$ cat src/rtl/or_reduce_flags.sv
// ---------------------------------------------------------------------------
// or_reduce_flags
// Purpose : reduction flags for a WIDTH-bit vector.
// Ports   :
//   i_vec  [WIDTH-1:0]  vector to reduce
//   o_any               1 when any bit of i_vec is set (reduction OR)
//   o_all               1 when every bit of i_vec is set (reduction AND)
// For WIDTH=1 both flags collapse to the single input bit.
// ---------------------------------------------------------------------------
module or_reduce_flags #(
  parameter int WIDTH = 8
) (
  input  logic [WIDTH-1:0] i_vec,
  output logic             o_any,
  output logic             o_all
);

  assign o_any = |i_vec;
  assign o_all = &i_vec;

endmodule

$ cat src/rtl/basic_or.sv
// ---------------------------------------------------------------------------
// basic_or
// Purpose : bitwise OR of two operands with a combinational result, a
//           registered result with reduction flags, and a sticky OR
//           accumulator.
// Ports   :
//   clk        rising-edge clock for all registered outputs
//   rst_n      asynchronous active-low reset (clears every register)
//   a, b       [WIDTH-1:0] operands
//   in_valid   qualifies a/b for the registered path
//   acc_en     with in_valid, folds a|b into the accumulator
//   acc_clr    synchronous accumulator clear (dominates acc_en)
//   out        [WIDTH-1:0] combinational a|b, unaffected by clock/reset
//   out_q      [WIDTH-1:0] a|b captured on valid cycles, held otherwise
//   out_valid  in_valid delayed by one cycle
//   any_q      |(a|b) captured on valid cycles
//   all_q      &(a|b) captured on valid cycles
//   acc_q      [WIDTH-1:0] sticky accumulated OR
// Handshake: there is no backpressure. A cycle with in_valid=1 is one
// transaction; its registered result appears on out_q/any_q/all_q in the
// following cycle, flagged by out_valid=1. With out_valid=0 the registered
// result reflects the most recent valid transaction (or reset).
// ---------------------------------------------------------------------------
module basic_or #(
  parameter int WIDTH = 8
) (
  input  logic             clk,
  input  logic             rst_n,
  input  logic [WIDTH-1:0] a,
  input  logic [WIDTH-1:0] b,
  input  logic             in_valid,
  input  logic             acc_en,
  input  logic             acc_clr,
  output logic [WIDTH-1:0] out,
  output logic [WIDTH-1:0] out_q,
  output logic             out_valid,
  output logic             any_q,
  output logic             all_q,
  output logic [WIDTH-1:0] acc_q
);

  logic [WIDTH-1:0] w_or;
  logic             w_any;
  logic             w_all;

  assign w_or = a | b;
  assign out  = w_or;

  or_reduce_flags #(
    .WIDTH (WIDTH)
  ) u_flags (
    .i_vec (w_or),
    .o_any (w_any),
    .o_all (w_all)
  );

  always_ff @(posedge clk or negedge rst_n) begin
    if (!rst_n) begin
      out_q     <= '0;
      out_valid <= 1'b0;
      any_q     <= 1'b0;
      all_q     <= 1'b0;
      acc_q     <= '0;
    end else begin
      out_valid <= in_valid;
      if (in_valid) begin
        out_q <= w_or;
        any_q <= w_any;
        all_q <= w_all;
      end
      // Clear wins over accumulate; the current a|b is dropped in that case.
      if (acc_clr) begin
        acc_q <= '0;
      end else if (in_valid && acc_en) begin
        acc_q <= acc_q | w_or;
      end
    end
  end

endmodule

$ cat config.mk
export PLATFORM = ihp-sg13g2
export DESIGN_NAME = basic_or
export DESIGN_NICKNAME = d
export VERILOG_FILES = /design/src/rtl/or_reduce_flags.sv /design/src/rtl/basic_or.sv
export SDC_FILE = /design/constraint.sdc
export NUM_CORES = 1
export LEC_CHECK = 0
export ABC_CLOCK_PERIOD_IN_PS = 800
export BUFFER_PORTS_ARGS = -buffer_cell sg13g2_buf_4
export CAP_MARGIN = 20
export CELL_PAD_IN_SITES_DETAIL_PLACEMENT = 1
export CELL_PAD_IN_SITES_GLOBAL_PLACEMENT = 1
export CORE_MARGIN = 35
export CORE_UTILIZATION = 35
export DETAILED_ROUTE_END_ITERATION = 6
export GPL_ROUTABILITY_DRIVEN = 0
export PLACE_DENSITY = 0.76
export RECOVER_POWER = 50
export SYNTH_ARGS = -nofsm -noshare
export SYNTH_HDL_FRONTEND = slang
export SYNTH_SLANG_ARGS = --single-unit
$ cat constraint.sdc
create_clock -name clk -period 0.8 [get_ports clk]
set_input_delay 0.04 -clock clk [delete_from_list [all_inputs] [get_ports clk]]
set_output_delay 0.04 -clock clk [all_outputs]
set_load 0.03 [all_outputs]
# Word level (Yosys, flattened, before mapping)
# Index checks and enable logic that the tools add are counted.
[word_totals]
romBits = 0
latchBits = 0
output_inout_bits = 27
register_bits = 19
mem_count = 0
wordCells = 13
mem_bits_rw = 0
inputBits = 21
[classes]
reduce_logical = 4
mux = 2
bitwise_logic = 2
shift = 0
n_eq_ne = 0
order_cmp = 0
addsub = 0
div = 0
mul = 0
[ops]
columns = ["op", "count"]
rows = [
  ["$mux 8", 2],
  ["$or 8x8->8", 2],
  ["$reduce_and 8->1", 1],
  ["$reduce_or 8->1", 1],
  ["$reduce_bool 2->1", 1],
  ["$logic_and 1x1->1", 1],
]

# Logic depth before layout (Yosys ltp)
# Gate-level depths: netlist of run 1.
[logic_depth]
depth_word = 4
ltp_mapped = 5
ltp_nobuf = 5

# Hierarchy
# Synthesis of run 1 repeated with hierarchy kept, for this count alone.
[hier_totals]
hier_cells = 62
hier_area_um2 = 1540.4
[modules_own_cells]
columns = ["mod", "cells_each", "seq_area_each_um2", "n_inst", "area_per_inst_um2"]
rows = [
  ["basic_or", 56, 930.8, 1, 1460.6],
  ["or_reduce_flags", 6, 0.0, 1, 79.8],
]

# Worst setup path after synthesis of run 1
# Ideal clock, no wire load.
[synth_timing]
path_kind = "input to register"
start = "in a[3]"
end = "reg any_q"
path_slack_ps = 74
arrival_ps = 604
path_stages = 5
setup_time_ps = 122
path_cell_list = "or2_1 -> buf_4 -> nor4_2 -> nand4_1 -> mux2_1"
[synth_between]
elab_chain_len = 2
[synth_lines]
columns = ["element", "line", "source"]
rows = [
  ["from (decl)", "basic_or.sv:29", "input logic [WIDTH-1:0] a,"],
  ["$or 8x8->8", "basic_or.sv:46", "assign w_or = a | b;"],
  ["net out[3]", "basic_or.sv:34", "output logic [WIDTH-1:0] out,"],
  ["$reduce_or 8->1", "or_reduce_flags.sv:18", "assign o_any = |i_vec;"],
  ["to (signal assigned)", "basic_or.sv:68", "any_q <= w_any;"],
  ["to (decl)", "basic_or.sv:37", "output logic any_q,"],
]
# The timed path passes the listed nets, and every way through them passes these cells.
# A chain may end at the register's enable or synchronous reset.

==> results of run 1 <==
## routing by layer
metal	vias to the layer above	global-route usage, %	part of all wire (%)
Metal5	-	0	0
Metal2	313	8.96	58
Metal3	2	5.30	42
Metal1	367	-	-
Metal4	0	0	0.45
## path summary, 6_finish.rpt
kind / end / slack (ns) / cells after the start
worst max-delay path: out_q[5] / 0.04 / 6
worst min-delay path: out_q[2] / 0.08 / 3
worst max register to register: out_q[3] / 0.37 / 1
worst min register to register: acc_q[0] / 0.30 / 2
max in group asynchronous: out_q[6] / 0.40 / 2
min in group asynchronous: out_q[4] / 0.10 / 1
## stage by stage
| step | std cells | power [mW] | hold WS (ns) | setup WS [ns] |
|---|---|---|---|---|
| 2_1_floorplan | 72 | 1.52 | 0.0722 | 0.0737 |
| 3_3_place_gp | 121 | 1.71 | 0.157 | 0.0539 |
| 3_5_place_dp | 121 | 1.72 | 0.157 | 0.0213 |
| 4_1_cts | 129 | 2.06 | 0.0270 | 0.0214 |
| 5_1_grt | 129 | 2.09 | 0.0592 | 0.0238 |
| 6_report | 129 | 2.01 | 0.0766 | 0.0372 |
## repair_timing
| item | CTS | global route |
|---|---|---|
| hold buffers | 2 | 0 |
| setup endpoints to repair | 0 | 5 |
| hold endpoints to repair | 7 | 0 |
| gates resized for setup | 0 | 1 |
## power breakdown
| part | switching, mW | internal, mW |
|---|---|---|
| Combinational | 0.177 | 0.162 |
| Clock | 0.206 | 0.128 |
| Sequential | 0.0221 | 1.32 |
| Total | 0.405 | 1.61 |
## synth_stat cells
master	number
buf_8	1
mux2_2	1
buf_1	1
and2_1	1
buf_2	2
nor2_1	11
inv_1	2
a21oi_1	10
buf_4	4
or2_1	6
nor4_2	1
nand4_1	3
dfrbpq_1	19
mux2_1	7
nor2_2	3
## registers in the layout, indices dropped and copies added, names as in the netlist
name	count
acc_q	8
all_q	1
any_q	1
out_q	8
out_valid	1
## cells by family (layout without fill, tap and decap cells)
logic type      count (synthesis)  count (layout)
compound gates                 10              10
buf+inv                        10              67
flops                          19              19
mux                             8               8
simple gates                   25              25
## critical path, cell delays in order
cell           delay (ns)
dlygate4sd3_1        0.35
buf_4                0.11
buf_2                0.14
buf_1                0.10
nor2_1               0.04
a21oi_1              0.05
## cell type report
type / count / area share [%]
Multi-Input combinational cell: 43 / 21.6
Sequential cell: 19 / 42.7
Timing Repair Buffer: 59 / 32.9
Clock inverter: 1 / 0.250
Clock buffer: 5 / 2.08
Inverter: 2 / 0.500
==> run_results.csv, run 1 <==
group,metric,value,unit
yosys,synth_xor_area_share,0,%
yosys,yosysSeqAreaShare,61.4,%
grt,grt_max_degree,9,
min_path,worstHoldPathType,"input pin to register",
timing,fin_crit_sh,95.3,%
outcome,status,"finished, final reports clean",
grt,grt_antenna_before_repair,0,
yosys,syn_area_per_cell,21.1,um2
die,die_h,136,um
timing,setup_violations,0,
clock_network,cts_root_buf,"buf_2",
layout,fill_cells,271,
job,drv_cap,0,
layout,layout_common_cells,"buf_4, dfrbpq_1, buf_1, nor2_1, a21oi_1",
worst_setup_path,required,0.87,ns
worst_setup_path,cp-start-kind,"input pin",
timing,maxSlewViolCount,0,
worst_setup_path,reg2reg_from,"out_q[3]",
layout,syn_to_final_growth,43.7,%
clock_network,clock_sinks,19,
worst_setup_path,crit_start,"in_valid",
layout,multiInputGateArea,470,um2
routing,viasPerCell,5.29,
die,nWellTaps,0,
layout,antenna_cells,0,
timing,slew_headroom,91.1,%
layout,drive_gt1_share,38.0,%
layout,fin_util,54.8,%
yosys,yosys.area.top_type,"dfrbpq_1",
grt,grt_overflow_total,0,
clock_network,path_clk_slew,0.05,ns
worst_setup_path,arrival,0.83,ns
layout,final-seq-area,931,um2
timing,tns,0,ns
routing,drc,0,
yosys,synth_simple_gate_area_share,15.2,%
yosys,synth_seq_cells,19,
yosys,synth_compound_area_share,5.98,%
yosys,ys_warn_count,1,
timing,max_freq,1310,MHz
grt,grt_pass1_vias,785,
layout,final_nets,151,
yosys,synth_comb_area_leader,"simple AND/OR/NAND/NOR gates",
layout,layout_commonest_cell,"buf_4",
clock_network,cts_tree,"done",
place,dp_hpwl,3950,um
clock_network,cts_buffers,5,
die,coreArea,3980,um2
die,initial_utilization,38.1,%
yosys,synth_top_area_share,61.4,%
worst_setup_path,critPathCaptureType,"register",
worst_setup_path,critPathKind,"input pin to register",
die,dieArea,18400,um2
power_and_ir_drop,leakage,115,nW
routing,first_iter_violations,26,
die,die_width,136,um
routing,dr.pass1.iters,3,
place,io_buffers,47,
place,place_area,2170,um2
power_and_ir_drop,pwr_density_cell,923,nW/um2
routing,vias,682,
timing,rsz0062_at_grt,"no",
yosys,yosys-top-cells-area,"dfrbpq_1, mux2_1, a21oi_1, nor2_1, buf_4",
power_and_ir_drop,ir_drop,4.13,mV
clock_network,cts_buffer_depth,2,
clock_network,post_cts.repair.setup_buffers,0,
timing,clock_skew,0,ns
routing,dr_wl_metal4,20,um
min_path,min_from,"b[2]",
yosys,muxShareOfSynthArea,9.69,%
clock_network,worstSkewPairLatency,0.19,ns
yosys,synth.distinct_cells,15,
timing,hold_viol,0,
routing,routed-wl-metal3,1860,um
timing,drv_fanout,0,
yosys,postSynthCellCount,72,
routing,wl_metal2,2590,um
grt,grt_pass1_wl,6430,um
routing,drtAntennaViolNets,0,
worst_setup_path,crit_path_max_fanout,8,
layout,finalInstanceArea,2180,um2
timing,period_needed,0.763,ns
grt,grt_usage,3.47,%
routing,routed_wl,4470,um
timing,tightest_slew,0.222,ns
die,ios,48,
clock_network,h-tree-depth,2,
yosys,synth_nets,93,
yosys,syn_area,1520,um2
die,fp-row-count,16,
routing,wl_per_cell,34.6,um
Power figures use the tool's default switching activity.
==> inputs of run 2 (changes only) <==
Settings changed: ABC_AREA from default to 1, MAX_ROUTING_LAYER from default to Metal4, PLACE_DENSITY 0.76 to 0.77.
==> run 2 against run 1 <==
  * Worst setup slack better by 0.22 ns
  * Maximum frequency up 40%
  * Register-to-register slack about the same
  * Critical endpoint is now acc_q[4]
  * Highest routed layer is now Metal3
  * Clock-buffer cell count unchanged
  * Largest cell class unchanged
==> run_results.csv, run 2 <==
group,metric,value,unit
clock_network,path_clk_slew,0.06,ns
routing,viasPerCell,5.13,
layout,multiInputGateArea,477,um2
grt,grt_pass1_wl,6420,um
worst_setup_path,cp_top_family,"flip-flops",
power_and_ir_drop,ir_drop,6.71,mV
timing,tightest_slew,0.224,ns
die,die_h,137,um
layout,syn_to_final_growth,42.0,%
die,coreArea,4040,um2
outcome,status,"finished, final reports clean",
timing,period_needed,0.545,ns
yosys,synthTopCellsByCount,"dfrbpq_1, nor2_1, a21oi_1, inv_1, nand2_1",
routing,drtAntennaViolNets,0,
worst_setup_path,worstRegToRegCells,1,
clock_network,h-tree-depth,2,
worst_setup_path,required,0.76,ns
timing,max_freq,1830,MHz
worst_setup_path,arrival,0.51,ns
yosys,synth_ff_type,"dfrbpq_1",
timing,fin_crit_sh,68.2,%
grt,grt_pass1_vias,813,
die,die_width,137,um
clock_network,clock_sinks,19,
clock_network,cts_resized,0,
yosys,synth_seq_cells,19,
clock_network,worstSkewPairLatency,0.18,ns
clock_network,cts_tree,"done",
worst_setup_path,reg2reg_from,"out_q[6]",
worst_setup_path,worst_path_max_delay_cell,"dfrbpq_1",
clock_network,cts_buffer_depth,2,
timing,layout_setup_ws,0.255,ns
worst_setup_path,cpPeakStageDelay,0.21,ns
yosys,yosysMostFrequentCell,"dfrbpq_1",
timing,hold_viol,0,
min_path,min_from,"b[5]",
yosys,yosys-top-cells-area,"dfrbpq_1, a21oi_1, nor2_1, mux2_2, nor2_2",
worst_setup_path,cp-start-kind,"register",
yosys,syn_area_per_cell,18.5,um2
routing,vias,723,
layout,final-seq-area,931,um2
place,io_buffers,47,
timing,tns,0,ns
grt,grt_overflow_total,0,
worst_setup_path,r2r_slack,0.36,ns
yosys,yosys.area.top_type,"dfrbpq_1",
worst_setup_path,crit_start,"acc_q[4]",
worst_setup_path,critPathCaptureType,"primary output",
power_and_ir_drop,pwr_density_cell,894,nW/um2
worst_setup_path,worstPathCellList,"buf_4",
worst_setup_path,critPathKind,"register to primary output",
layout,layout_commonest_cell,"buf_4",
yosys,ys_warn_count,1,
layout,top_regs,"acc_q: 8 flops, out_q: 8 flops",
die,initial_utilization,39.0,%
layout,final_nets,163,
die,dieArea,18800,um2
timing,slew_headroom,91.0,%
yosys,yosysSeqAreaShare,59.2,%
timing,drv_fanout,0,
grt,grt_max_degree,9,
timing,setup_violations,0,
timing,maxSlewViolCount,0,
routing,first_iter_violations,32,
timing,hold_ws,0.0858,ns
worst_setup_path,crit_path_max_fanout,2,
place,dp_hpwl,4030,um
yosys,synth_top_area_share,59.2,%
grt,grt_usage,4.46,%
yosys,postSynthCellCount,85,
routing,drc,0,
grt,grt_antenna_before_repair,0,
layout,drive_gt1_share,43.3,%
power_and_ir_drop,leakage,115,nW
job,drv_cap,0,
yosys,synth.distinct_cells,18,
routing,routed_wl,4500,um
die,nWellTaps,0,
routing,wl_per_cell,31.9,um
worst_setup_path,cp.buffers_inverters,1,
worst_setup_path,cp_num_cells,1,
yosys,syn_area,1570,um2
place,placedCellCount,134,
clock_network,cts_root_buf,"buf_2",
worst_setup_path,critPathCapture,"acc_q[4]",
place,place_ws,0.213,ns
layout,antenna_cells,0,
die,fp-row-count,16,
min_path,worstHoldPathType,"input pin to register",
timing,rsz0062_at_grt,"no",
routing,dr.pass1.iters,2,
layout,fin_cells,141,
layout,fill_cells,279,
worst_setup_path,r2r-end,"out_q[6]",
yosys,synth_nets,106,
die,ios,48,
timing,clock_skew,0,ns
clock_network,cts_buffers,5,
layout,layout_common_cells,"buf_4, dfrbpq_1, nor2_1, a21oi_1, inv_1",
## run 2: cell types whose count changed in the layout (fill, tap and decap cells not counted), moves of 5 or more
| cell | change |
|---|---|
| buf_4 | +6 |
| nor2_1 | +5 |
| buf_1 | -11 |
| or2_1 | -6 |
| inv_1 | +6 |
| mux2_1 | -7 |
| nand2_1 | +8 |
## run 2: through the flow
step	utilization, %	total power, mW	cell area [um2]
floorplan	-	1.52	1570
global placement	54.9	1.71	2220
detailed placement	54.9	1.72	2220
CTS	56.2	2.04	2270
global route	55.4	2.08	2230
finish	55.4	2.00	2230
## run 2: how the worst min path moves through the flow
stage / cells after the start / to / slack (ns)
final: 3 / out_q[5] / 0.09
after global routing: 3 / out_q[5] / 0.08
after CTS: 2 / acc_q[4] / 0.003
after detailed placement: 2 / acc_q[4] / 0.21
after global placement: 2 / acc_q[4] / 0.21
after floorplan: 0 / out_valid / 0.07
## run 2: layout make-up
type / instances / share of cell area [%]
clock buffers: 5 / 2.03
clock inverters: 1 / 0.244
inverters: 12 / 3.41
multi-input cells: 52 / 21.4
flip-flops and latches: 19 / 41.7
repair buffers: 52 / 31.3
## run 2: routing by layer
| layer | wire length [um] | up-vias | part of all wire (%) | GRT usage, % |
|---|---|---|---|---|
| Metal3 | 1830 | 0 | 41 | 4.73 |
| Metal1 | - | 395 | - | - |
| Metal5 | 0 | - | 0 | - |
| Metal2 | 2670 | 328 | 59 | 8.58 |
| Metal4 | 0 | 0 | 0 | 0 |
## run 2: kinds of logic after synthesis
logic type	Yosys count	share of synthesized area, %
flops	19	59.2
buf+inv	14	9.23
mux	3	3.81
compound gates	14	8.07
simple gates	35	19.7
## run 2: power by group
group	internal (mW)	total (mW)	switching (mW)
Combinational	0.158	0.340	0.183
Sequential	1.32	1.34	0.0214
Clock	0.128	0.321	0.193
Total	1.60	2.00	0.397
## run 2: timing repair
| item | 4_1_cts | 5_1_grt |
|---|---|---|
| setup buffers | 0 | 0 |
| hold endpoints to repair | 0 | 8 |
| hold buffers | 0 | 1 |
